[src/rtl/vend_payout_ctrl_if.sv]
// Handshake and data bundle between the vend controller and the coin-accept FSM, motor and hopper.
interface vend_payout_ctrl_if;
  logic       vend_req;
  logic [2:0] change_amt;
  logic       item_drop;
  logic       coin_ack;
  logic       load;
  logic [3:0] load_dimes;
  logic [3:0] load_nickels;
  logic       fault_clr;
  logic       motor;
  logic       eject_dime;
  logic       eject_nickel;
  logic       busy;
  logic       done;
  logic       fault;
  logic [3:0] dime_cnt;
  logic [3:0] nickel_cnt;
  logic       low_change;

  modport master (
    output vend_req, change_amt, item_drop, coin_ack, load, load_dimes, load_nickels, fault_clr,
    input  motor, eject_dime, eject_nickel, busy, done, fault, dime_cnt, nickel_cnt, low_change
  );

  modport slave (
    input  vend_req, change_amt, item_drop, coin_ack, load, load_dimes, load_nickels, fault_clr,
    output motor, eject_dime, eject_nickel, busy, done, fault, dime_cnt, nickel_cnt, low_change
  );
endinterface

[src/rtl/vend_payout_ctrl.sv]
// Vend sequencer: runs the item motor, then pays change greedily (dimes first) one acknowledged coin at a time.
// Motor, eject and done are registered; busy, fault and low_change decode the current state/counts.
module vend_payout_ctrl #(
  parameter int MOTOR_TO = 16,
  parameter int ACK_TO   = 8
) (
  input logic              clk,
  input logic              rst,
  vend_payout_ctrl_if.slave bus
);

  localparam int TMAX = (MOTOR_TO > ACK_TO) ? MOTOR_TO : ACK_TO;
  localparam int TW   = $clog2(TMAX + 1);

  typedef enum logic [2:0] {
    S_IDLE, S_VEND, S_PAY_SEL, S_PAY_WAIT, S_DONE, S_FAULT
  } state_e;

  state_e         state_q, state_d;
  logic [2:0]     rem_q, rem_d;
  logic [TW-1:0]  timer_q, timer_d;
  logic [3:0]     dime_q, dime_d;
  logic [3:0]     nick_q, nick_d;
  logic           motor_q, motor_d;
  logic           ej_dime_q, ej_dime_d;
  logic           ej_nick_q, ej_nick_d;
  logic           done_q, done_d;

  always_ff @(posedge clk or posedge rst) begin
    if (rst) begin
      state_q   <= S_IDLE;
      rem_q     <= '0;
      timer_q   <= '0;
      dime_q    <= '0;
      nick_q    <= '0;
      motor_q   <= 1'b0;
      ej_dime_q <= 1'b0;
      ej_nick_q <= 1'b0;
      done_q    <= 1'b0;
    end else begin
      state_q   <= state_d;
      rem_q     <= rem_d;
      timer_q   <= timer_d;
      dime_q    <= dime_d;
      nick_q    <= nick_d;
      motor_q   <= motor_d;
      ej_dime_q <= ej_dime_d;
      ej_nick_q <= ej_nick_d;
      done_q    <= done_d;
    end
  end

  always_comb begin
    state_d   = state_q;
    rem_d     = rem_q;
    timer_d   = timer_q;
    dime_d    = dime_q;
    nick_d    = nick_q;
    motor_d   = motor_q;
    ej_dime_d = 1'b0;
    ej_nick_d = 1'b0;
    done_d    = 1'b0;

    case (state_q)
      S_IDLE: begin
        // A load and a vend in the same cycle are both honoured.
        if (bus.load) begin
          dime_d = bus.load_dimes;
          nick_d = bus.load_nickels;
        end
        if (bus.vend_req) begin
          rem_d   = bus.change_amt;
          timer_d = '0;
          motor_d = 1'b1;
          state_d = S_VEND;
        end
      end
      S_VEND: begin
        if (bus.item_drop) begin
          motor_d = 1'b0;
          timer_d = '0;
          state_d = S_PAY_SEL;
        end else if (timer_q >= TW'(MOTOR_TO)) begin
          motor_d = 1'b0;
          timer_d = '0;
          state_d = S_FAULT;
        end else begin
          timer_d = timer_q + TW'(1);
        end
      end
      S_PAY_SEL: begin
        timer_d = '0;
        if (rem_q == 3'd0) begin
          done_d  = 1'b1;
          state_d = S_DONE;
        end else if (rem_q >= 3'd2 && dime_q != 4'd0) begin
          ej_dime_d = 1'b1;
          rem_d     = rem_q - 3'd2;
          dime_d    = dime_q - 4'd1;
          state_d   = S_PAY_WAIT;
        end else if (nick_q != 4'd0) begin
          ej_nick_d = 1'b1;
          rem_d     = rem_q - 3'd1;
          nick_d    = nick_q - 4'd1;
          state_d   = S_PAY_WAIT;
        end else begin
          state_d = S_FAULT;
        end
      end
      S_PAY_WAIT: begin
        if (bus.coin_ack) begin
          timer_d = '0;
          state_d = S_PAY_SEL;
        end else if (timer_q >= TW'(ACK_TO)) begin
          timer_d = '0;
          state_d = S_FAULT;
        end else begin
          timer_d = timer_q + TW'(1);
        end
      end
      S_DONE: begin
        state_d = S_IDLE;
      end
      S_FAULT: begin
        motor_d = 1'b0;
        if (bus.load) begin
          dime_d = bus.load_dimes;
          nick_d = bus.load_nickels;
        end
        if (bus.fault_clr) begin
          state_d = S_IDLE;
        end
      end
      default: begin
        state_d = S_IDLE;
      end
    endcase
  end

  assign bus.motor        = motor_q;
  assign bus.eject_dime   = ej_dime_q;
  assign bus.eject_nickel = ej_nick_q;
  assign bus.done         = done_q;
  assign bus.busy         = (state_q != S_IDLE);
  assign bus.fault        = (state_q == S_FAULT);
  assign bus.dime_cnt     = dime_q;
  assign bus.nickel_cnt   = nick_q;
  assign bus.low_change   = (nick_q < 4'd2) || (dime_q == 4'd0);

endmodule

[src/flat_wrapper.sv]
// flat-port wrapper written by rule: the top's interface ports become plain ports
module vend_payout_ctrl_flat 
#(
  parameter int MOTOR_TO = 16,
  parameter int ACK_TO   = 8
)
  (clk, rst, bus_vend_req, bus_change_amt, bus_item_drop, bus_coin_ack, bus_load, bus_load_dimes, bus_load_nickels, bus_fault_clr, bus_motor, bus_eject_dime, bus_eject_nickel, bus_busy, bus_done, bus_fault, bus_dime_cnt, bus_nickel_cnt, bus_low_change);
  vend_payout_ctrl_if bus_i ();
  input logic clk;
  input logic rst;
  input wire logic [$bits(bus_i.vend_req)-1:0] bus_vend_req;
  input wire logic [$bits(bus_i.change_amt)-1:0] bus_change_amt;
  input wire logic [$bits(bus_i.item_drop)-1:0] bus_item_drop;
  input wire logic [$bits(bus_i.coin_ack)-1:0] bus_coin_ack;
  input wire logic [$bits(bus_i.load)-1:0] bus_load;
  input wire logic [$bits(bus_i.load_dimes)-1:0] bus_load_dimes;
  input wire logic [$bits(bus_i.load_nickels)-1:0] bus_load_nickels;
  input wire logic [$bits(bus_i.fault_clr)-1:0] bus_fault_clr;
  output wire logic [$bits(bus_i.motor)-1:0] bus_motor;
  output wire logic [$bits(bus_i.eject_dime)-1:0] bus_eject_dime;
  output wire logic [$bits(bus_i.eject_nickel)-1:0] bus_eject_nickel;
  output wire logic [$bits(bus_i.busy)-1:0] bus_busy;
  output wire logic [$bits(bus_i.done)-1:0] bus_done;
  output wire logic [$bits(bus_i.fault)-1:0] bus_fault;
  output wire logic [$bits(bus_i.dime_cnt)-1:0] bus_dime_cnt;
  output wire logic [$bits(bus_i.nickel_cnt)-1:0] bus_nickel_cnt;
  output wire logic [$bits(bus_i.low_change)-1:0] bus_low_change;
  assign bus_i.vend_req = bus_vend_req;
  assign bus_i.change_amt = bus_change_amt;
  assign bus_i.item_drop = bus_item_drop;
  assign bus_i.coin_ack = bus_coin_ack;
  assign bus_i.load = bus_load;
  assign bus_i.load_dimes = bus_load_dimes;
  assign bus_i.load_nickels = bus_load_nickels;
  assign bus_i.fault_clr = bus_fault_clr;
  assign bus_motor = bus_i.motor;
  assign bus_eject_dime = bus_i.eject_dime;
  assign bus_eject_nickel = bus_i.eject_nickel;
  assign bus_busy = bus_i.busy;
  assign bus_done = bus_i.done;
  assign bus_fault = bus_i.fault;
  assign bus_dime_cnt = bus_i.dime_cnt;
  assign bus_nickel_cnt = bus_i.nickel_cnt;
  assign bus_low_change = bus_i.low_change;
  vend_payout_ctrl #(.MOTOR_TO(MOTOR_TO), .ACK_TO(ACK_TO)) u_core (.clk(clk), .rst(rst), .bus(bus_i));
endmodule
[config.mk]
export PLATFORM = asap7
export DESIGN_NAME = vend_payout_ctrl_flat
export DESIGN_NICKNAME = d
export VERILOG_FILES = /design/src/rtl/vend_payout_ctrl_if.sv /design/src/rtl/vend_payout_ctrl.sv /design/src/flat_wrapper.sv
export SDC_FILE = /design/constraint.sdc
export NUM_CORES = 1
export LEC_CHECK = 0
export BUFFER_PORTS_ARGS = -buffer_cell BUFx4_ASAP7_75t_R
export CORE_UTILIZATION = 42
export CORNER = WC
export CTS_CLUSTER_DIAMETER = 25
export DETAILED_ROUTE_END_ITERATION = 16
export GPL_ROUTABILITY_DRIVEN = 0
export HOLD_SLACK_MARGIN = 12.0
export PLACE_DENSITY_LB_ADDON = 0.08
export SYNTH_ARGS = -nofsm -noshare
export SYNTH_HDL_FRONTEND = slang
export SYNTH_SLANG_ARGS = --single-unit
[constraint.sdc]
# times in ps, capacitances in fF
create_clock -name clk -period 532 [get_ports clk]
set_input_delay 79.8 -clock clk [delete_from_list [all_inputs] [get_ports clk]]
set_output_delay 79.8 -clock clk [all_outputs]
set_load 1 [all_outputs]
==> metrics.cfg, run 1 <==
[status]
status=finished clean

[floorplan]
core-area_um2=53.5
die_x_um=9.38
die-area_um2=88.0
start_util_pct=42.8
die_h_um=9.38
rows=27
ioPinCount=33

[timing]
worst_slew_margin_rel_pct=48.1
slew_violations=0
holdWs_ps=36.4
tightest_slew_ps=166
period_minus_slack_ps=445
setup_viol=0
fmax_ghz=2.25
hold_violations=0
clock_skew_ps=7.57
period_share_pct=83.6
grt_setup_unrepaired=false
fin_setup_tns_ps=0

[yosys]
ys_seq_area_share_pct=38.1
synth_top_area_share_pct=38.1
yosys.area_share.simple_pct=24.8
synth-xor-area-share_pct=2.10
async_flop_share_pct=100
synth_comb_area_leader=compound AO/OA/AOI/OAI gates
ys_ff_latch=23
synth_ff_type=DFFASRHQNx1
yosys.area.top_type=DFFASRHQNx1
synth_compound_area_share_pct=25.7
syn-cell-area_um2=22.9
synthAdderAreaFrac_pct=0
synth_area_leaders=DFFASRHQNx1 38%, AO21x1 5.7%, AND2x2 5.4%
ys_warn_count=1
synth_cell_types=33
postSynthCellCount=172
syn_avg_cell_area_um2=0.133

[routing]
first_pass_iters=4
dr_total_vias=1735
wire_per_inst_um=1.68
routed_wl_um=465
drc=0
drt_iter0_markers=22
via_per_inst=6.26
ant_nets=0

[power_and_ir_drop]
power_density_nw_per_um2=9210
leakage_nw=277
ir_worst_vdd_v=0.00184

[worst_hold_path]
hold_start=bus_item_drop
holdCritPathClass=in2reg

[grt]
grtUsageTotal_pct=6.69
grt_max_degree=20
grt_overflow=0
grt_pass1_vias=1626
grt_pass1_wl_um=754

[final_layout]
final_cell_mix=32 x BUFx4, 27 x INVx1, 23 x DFFASRHQNx1, 23 x TIEHIx1, 15 x AO21x1
fin_util_pct=53.0
syn_to_final_growth_pct=23.9
antenna_cells=0
fin_nets=242
layout-drive-gt1-share_pct=35.0
final_common_cell=BUFx4

[worst_setup_path]
r2r_slack_ps=87
crit_chain=AND2x4 > NAND2x2 > OA22x2 > OA21x2 > OA21x2
crit_arrival_ps=493
path_common_cell=OA21x2
end_kind=flip-flop
max_stage_delay_ps=151
r2r_start=u_core.state_q[0]
path_class=reg2reg
startpoint_type=flip-flop
critical_path.slowest_cell=DFFASRHQNx1
cp-startpoint=u_core.state_q[0]
required_ps=580
crit_fanout=19

[place]
dpl.hpwl_um=368
io_buffers=32

[cts]
cts_setup_buffers=0
postCtsResizedCells=0
cts_sinks=23
cts_buffer_depth=2
clk_pin_slew_ps=64
root_buffer=BUFx2
cts_buffers=3
htree_num_levels=1
clk_latency_ps=73
hold_buffers=0
cts_tree=done

[job]
drv_cap=0

[area by class of cell]
| cell class | instances | area (um2) |
|---|---|---|
| Clock buffer | 4 | 0.423 |
| Fill cell | 288 | 25.2 |
| Inverter | 27 | 1.18 |
| Multi-Input combinational cell | 112 | 12.0 |
| Sequential cell | 23 | 8.72 |
| Tap cell | 54 | 1.57 |
| Tie cell | 23 | 1.01 |
| Timing Repair Buffer | 34 | 3.41 |
[power breakdown]
| part | switching [mW] | internal (mW) |
|---|---|---|
| Clock | 0.0126 | 0.0108 |
| Combinational | 0.0738 | 0.0824 |
| Sequential | 0.0225 | 0.0589 |
[cell usage after synthesis, types with 3 or more instances]
library cell	count
AND4x1	3
OR4x1	4
OA211x2	5
AO32x1	6
BUFx2	4
OR2x2	3
AND3x1	11
DFFASRHQNx1	23
OA21x2	8
NAND2x1	6
AOI21x1	4
AO21x1	15
INVx1	27
BUFx6f	3
OAI21x1	7
NOR2x1	6
AND2x2	14
[stage by stage]
stage	cells	setup slack (ps)	power [mW]	cell area, um2
global placement	273	109	0.237	27.9
global route	277	74.9	0.272	28.4
floorplan	194	143	0.212	23.9
detailed placement	273	102	0.239	27.9
CTS	277	89.4	0.262	28.4
finish	277	87.0	0.261	28.4
[metal layers]
layer,part of all wire [%],wire length [um],vias up,global-route usage [%]
M5,3.7,17,0,2.35
M3,50,233,92,12.8
M4,7.3,34,23,1.78
M2,39,181,950,15.7
M6,0,0,0,0
M1,-,-,670,-
M7,0,0,-,0
[critical path: cells and delay by family (launching register included)]
kind	cells	cell delay [ps]
AOI/OAI and AO/OA	3	142
DFF	1	151
and+or+nand+nor	2	123
[state kept, by name, summed over array words and instances, names as in the netlist]
register / cells
u_core.bus.nickel_cnt: 4
u_core.bus.eject_nickel: 1
u_core.bus.motor: 1
u_core.bus.eject_dime: 1
u_core.bus.done: 1
u_core.state_q: 3
u_core.timer_q: 5
u_core.rem_q: 3
u_core.bus.dime_cnt: 4
[logic make-up (layout without fill, tap and decap cells)]
kind of cell | Yosys count | count (layout)
AOI/OAI and AO/OA | 52 | 52
other | 1 | 23
and+or+nand+nor | 57 | 57
xor gates and xnor gates | 3 | 3
buffers and inverters | 36 | 65
DFF | 23 | 23
[final timing paths]
path                       cells after the start                      to
hold reg to reg                                1       u_core.timer_q[4]
setup reg to reg                               5  u_core.bus.dime_cnt[0]
setup / recovery                               5  u_core.bus.dime_cnt[0]
min in group asynchronous                      2         u_core.rem_q[0]
hold / removal                                 3       u_core.timer_q[4]
max in group asynchronous                      3         u_core.rem_q[2]
(Power assumes the default switching activity.)
==> run 2, diff against run 1 <==
==> constraint.sdc (replaced) <==
# times in ps, capacitances in fF
create_clock -name clk -period 460 [get_ports clk]
set_input_delay 69 -clock clk [delete_from_list [all_inputs] [get_ports clk]]
set_output_delay 69 -clock clk [all_outputs]
set_load 1 [all_outputs]
==> metrics.cfg, run 2 (synthesis results as in run 1) <==
[status]
status=finished clean

[floorplan]
rows=27  ; unchanged
core-area_um2=53.5  ; unchanged
die_h_um=9.38  ; unchanged
die_x_um=9.38  ; unchanged
start_util_pct=42.8  ; unchanged
die-area_um2=88.0  ; unchanged
ioPinCount=33  ; unchanged

[final_layout]
largest_register=u_core.timer_q
multi_input_area_um2=12.0  ; unchanged
syn_to_final_growth_pct=25.3
n_fill_cell=294  ; +2.1%
final_common_cell=BUFx4
antenna_cells=0  ; unchanged
fin_util_pct=53.6  ; +0.63 points
fin_nets=246  ; +1.7%
final_cell_mix=32 x BUFx4, 27 x INVx1, 23 x DFFASRHQNx1, 23 x TIEHIx1, 15 x AO21x1
layout-drive-gt1-share_pct=36.1  ; +1.1 points
largest_register_ffs=5  ; unchanged
area.sequential_um2=8.72  ; unchanged

[worst_setup_path]
crit_fanout=9  ; -10
startpoint_type=flip-flop
required_ps=391  ; -189 ps
critical_path.slowest_cell=DFFASRHQNx1
crit_chain=AND3x1 > INVx1 > BUFx4
crit_cells=3  ; -2
crit_arrival_ps=358  ; -135 ps
crit_family=flip-flops
end_kind=output pin
reg2reg_depth=5  ; unchanged
max_stage_delay_ps=147  ; -4 ps
crit_buf_inv=2  ; +2
path_class=reg2out

[cts]
hold_buffers=0  ; unchanged
clk_pin_slew_ps=64  ; about the same
cts_setup_buffers=0  ; unchanged
cts_buffers=3  ; unchanged
htree_num_levels=1  ; unchanged
postCtsResizedCells=0  ; unchanged
cts_buffer_depth=2  ; unchanged
cts_sinks=23  ; unchanged
clk_latency_ps=74  ; about the same
cts_tree=done
root_buffer=BUFx2

[routing]
wl_m3_um=224  ; -3.9%
wl_m4_um=33  ; -2.9%
dr_total_vias=1755  ; +1.2%
wire_per_inst_um=1.64  ; -2.3%
first_pass_iters=4  ; unchanged
drt_iter0_markers=22  ; unchanged
wl_m2_um=181  ; unchanged
drc=0  ; unchanged
via_per_inst=6.25  ; -0.29%
routed_wl_um=461  ; -0.86%
ant_nets=0  ; unchanged

[power_and_ir_drop]
ir_worst_vdd_v=0.00249  ; +36%
power_density_nw_per_um2=10700  ; +16%
leakage_nw=282  ; +1.9%
internal_power_uw=179  ; +18%
pwr-share-clk_pct=8.9  ; about the same
p_seq_share_pct=29.4  ; -1.8 points
p_comb_share_pct=61.7  ; +1.8 points
p_sw_share_pct=41.4  ; -0.29 points
switching_power_uw=127  ; +17%

[timing]
holdWs_ps=26.7  ; -9.70 ps
worst_slew_margin_rel_pct=52.4  ; +4.2 points
hold_violations=0  ; unchanged
slew_violations=0  ; unchanged
clock_skew_ps=6.95  ; -0.614 ps
fin_setup_tns_ps=0  ; unchanged
grt_setup_unrepaired=false
tightest_slew_ps=152  ; -13.5 ps
setup_viol=0  ; unchanged
fmax_ghz=2.34
period_minus_slack_ps=427
period_share_pct=92.8

[worst_hold_path]
holdCritPathClass=in2reg
hold_depth=3  ; unchanged

[job]
drv_cap=0  ; unchanged

[place]
dpl.hpwl_um=368  ; +0.11%
io_buffers=32  ; unchanged

[grt]
grt_max_degree=16  ; -20%
grt_pass1_wl_um=730  ; -3.2%
grt_pass1_vias=1658  ; +2.0%
grtUsageTotal_pct=6.47  ; -0.23 points
grt_overflow=0  ; unchanged

run 2: cell count changes in the layout (fill, tap and decap cells not counted), sizes merged:
cell  delta
BUF      +4
run 2: layout make-up:
class / instances / share of cell area [%]
clock buffer: 4 / 1.47
inverter: 27 / 4.12
multi-input combinational: 112 / 42.0
sequential: 23 / 30.4
tap: 54 / 5.49
tie: 23 / 3.51
timing repair buffer: 38 / 13.1
run 2: stage by stage:
step | setup slack (ps) | cell area, um2 | cells | total power, mW
CTS | 32.3 | 28.7 | 281 | 0.307
floorplan | 70.5 | 23.9 | 194 | 0.245
global route | 20.9 | 28.7 | 281 | 0.319
detailed placement | 46.4 | 28.3 | 277 | 0.280
finish | 32.9 | 28.7 | 281 | 0.306
global placement | 56.7 | 28.3 | 277 | 0.279
run 2: worst paths after layout:
check,end,slack (ps),from
setup / recovery,bus_busy,33,u_core.state_q[0]
hold / removal,u_core.timer_q[4],27,bus_item_drop
setup reg to reg,u_core.timer_q[4],44,u_core.state_q[2]
hold reg to reg,u_core.timer_q[4],96,u_core.timer_q[4]
max in group asynchronous,u_core.bus.motor,296,rst
min in group asynchronous,u_core.bus.nickel_cnt[3],31,rst
run 2: power groups by stage:
stage / Sequential [mW] / Clock, mW / Combinational [mW]
finish: 0.0900 / 0.0272 / 0.189
global route: 0.0913 / 0.0290 / 0.198
CTS: 0.0899 / 0.0277 / 0.190
detailed placement: 0.0912 / 0 / 0.189
global placement: 0.0909 / 0 / 0.188
floorplan: 0.0862 / 0 / 0.159
run 2: tightest hold or removal path, delay by kind of cell:
| family | cells | cell delay [ps] |
|---|---|---|
| buf+inv | 1 | 28 |
| simple gates | 1 | 25 |
| compound gates | 1 | 13 |
run 2: layer usage:
metal	GRT usage [%]	share of wire, %	vias to the layer above
M7	0	0	-
M6	0	0	0
M5	2.45	4.8	0
M4	1.88	7.2	24
M3	12.9	49	88
M2	14.2	39	965
M1	-	-	678
==> run 3, diff against run 2 <==
--- a/config.mk
+++ b/config.mk
@@ -6,12 +6,12 @@
 export NUM_CORES = 1
 export LEC_CHECK = 0
 export BUFFER_PORTS_ARGS = -buffer_cell BUFx4_ASAP7_75t_R
-export CORE_UTILIZATION = 42
+export CORE_UTILIZATION = 45
 export CORNER = WC
 export CTS_CLUSTER_DIAMETER = 25
 export DETAILED_ROUTE_END_ITERATION = 16
 export GPL_ROUTABILITY_DRIVEN = 0
-export HOLD_SLACK_MARGIN = 12.0
+export HOLD_SLACK_MARGIN = 6.0
 export PLACE_DENSITY_LB_ADDON = 0.08
 export SYNTH_ARGS = -nofsm -noshare
 export SYNTH_HDL_FRONTEND = slang
==> metrics.cfg, run 3 (synthesis results as in run 1) <==
[status]
status=finished clean

[floorplan]
start_util_pct=46.1  ; +3.3 points
ioPinCount=33  ; unchanged
core-area_um2=49.7  ; -7.2%
die_h_um=9.13  ; -2.7%
rows=26  ; -3.7%
die_x_um=9.13  ; -2.7%
die-area_um2=83.4  ; -5.3%

[power_and_ir_drop]
switching_power_uw=127  ; +0.41%
internal_power_uw=180  ; +0.25%
p_seq_share_pct=29.4  ; about the same
power_density_nw_per_um2=10700  ; +0.42%
leakage_nw=283  ; +0.38%
p_total_uw=307  ; +0.32%
p_comb_share_pct=61.9  ; +0.2 points
p_sw_share_pct=41.4  ; about the same
pwr-share-clk_pct=8.7  ; -0.2 points
ir_worst_vdd_v=0.00249  ; -0.32%

[final_layout]
final_common_cell=BUFx4
fin_nets=246  ; unchanged
final_cell_mix=32 x BUFx4, 27 x INVx1, 23 x DFFASRHQNx1, 23 x TIEHIx1, 15 x AO21x1
antenna_cells=0  ; unchanged
fin_area_um2=28.7  ; -0.10%
fin_cells=279  ; -0.71%
largest_register=u_core.timer_q
syn_to_final_growth_pct=25.2
layout-drive-gt1-share_pct=36.1  ; unchanged
largest_register_ffs=5  ; unchanged

[routing]
wire_per_inst_um=1.67  ; +2.0%
ant_nets=0  ; unchanged
wl_m4_um=29  ; -12%
wl_m3_um=215  ; -4.0%
first_pass_iters=2  ; -2
dr_total_vias=1715  ; -2.3%
drc=0  ; unchanged
wl_m2_um=201  ; +11%
routed_wl_um=467  ; +1.3%
drt_iter0_markers=21  ; -4.5%
via_per_inst=6.15  ; -1.6%

[grt]
grt_pass1_wl_um=777  ; +6.4%
grt_pass1_vias=1746  ; +5.3%
grt_max_degree=24  ; +8
grt_overflow=0  ; unchanged
grtUsageTotal_pct=7.04  ; +0.57 points

[job]
drv_cap=0  ; unchanged

[timing]
fmax_ghz=2.37  ; +1.2%
grt_setup_unrepaired=false
period_minus_slack_ps=422  ; -5.09 ps
fin_setup_tns_ps=0  ; unchanged
setup_viol=0  ; unchanged
period_share_pct=91.7  ; -1.1 points
timing.final.ws_setup_ps=38.0  ; +5.09 ps
clock_skew_ps=7.44  ; +0.492 ps
slew_violations=0  ; unchanged
hold_violations=0  ; unchanged
tightest_slew_ps=156  ; +3.59 ps
worst_slew_margin_rel_pct=51.3  ; -1.1 points

[worst_setup_path]
crit_family=flip-flops
end_kind=output pin
max_stage_delay_ps=148  ; about the same
required_ps=391  ; about the same
crit_buf_inv=2  ; unchanged
crit_fanout=9  ; unchanged
crit_cells=3  ; unchanged
reg2reg_depth=6  ; +1
critical_path.slowest_cell=DFFASRHQNx1
crit_chain=AND3x1 > INVx1 > BUFx4
path_class=reg2out
crit_arrival_ps=353  ; -5 ps
startpoint_type=flip-flop

[cts]
htree_num_levels=1  ; unchanged
cts_sinks=23  ; unchanged
cts_buffers=3  ; unchanged
clk_latency_ps=73  ; about the same
hold_buffers=0  ; unchanged
clk_pin_slew_ps=64  ; about the same
cts_tree=done
cts_buffer_depth=2  ; unchanged
root_buffer=BUFx2
cts_setup_buffers=0  ; unchanged
postCtsResizedCells=0  ; unchanged

[place]
numPlacedInstances=275  ; -0.72%
dpl.hpwl_um=365  ; -0.87%
placed_area_um2=28.2  ; -0.10%
io_buffers=32  ; unchanged
place_ws_ps=50.5  ; +4.08 ps

[worst_hold_path]
hold_depth=3  ; unchanged
holdCritPathClass=in2reg

run 3: cell count changes in the layout (fill, tap and decap cells not counted):
cell / delta
BUFx5: -1
BUFx6f: +1
run 3: power groups by stage:
stage / Sequential [mW] / Combinational (mW) / Clock, mW
after floorplan: 0.0862 / 0.159 / 0
after global placement: 0.0907 / 0.189 / 0
after detailed placement: 0.0913 / 0.190 / 0
after CTS: 0.0901 / 0.191 / 0.0274
after global routing: 0.0916 / 0.201 / 0.0287
final: 0.0903 / 0.190 / 0.0268
run 3: routing by layer:
layer	up-vias	track usage, %	share of wire, %
M7	-	0	0
M6	0	0	0
M5	0	2.80	4.3
M4	20	2.06	6.2
M3	80	13.0	46
M2	937	16.6	43
M1	678	-	-
run 3: worst min-delay path, stage by stage:
cell	delay (ps)
BUFx4	29
OR4x1	25
OAI21x1	11
run 3: area by class of cell:
class	count	area, um2
Clock buffer	4	0.423
Fill cell	290	21.0
Inverter	27	1.18
Multi-Input combinational cell	112	12.0
Sequential cell	23	8.72
Tap cell	52	1.52
Tie cell	23	1.01
Timing Repair Buffer	38	3.78
run 3: worst paths after layout:
kind	slack, ps	end	startpoint
max	38	bus_busy	u_core.state_q[0]
min	26	u_core.timer_q[4]	bus_item_drop
max reg2reg	42	u_core.bus.nickel_cnt[1]	u_core.state_q[2]
min reg2reg	91	u_core.timer_q[4]	u_core.timer_q[4]
max in group asynchronous	357	u_core.rem_q[0]	rst
min in group asynchronous	59	u_core.timer_q[1]	rst
run 3: metrics by stage:
stage	hold WS [ps]	utilization (%)
after floorplan	81.7	-
after global placement	93.2	56.9
after detailed placement	94.4	56.9
after CTS	24.3	57.7
after global routing	22.7	57.7
final	26.1	57.7
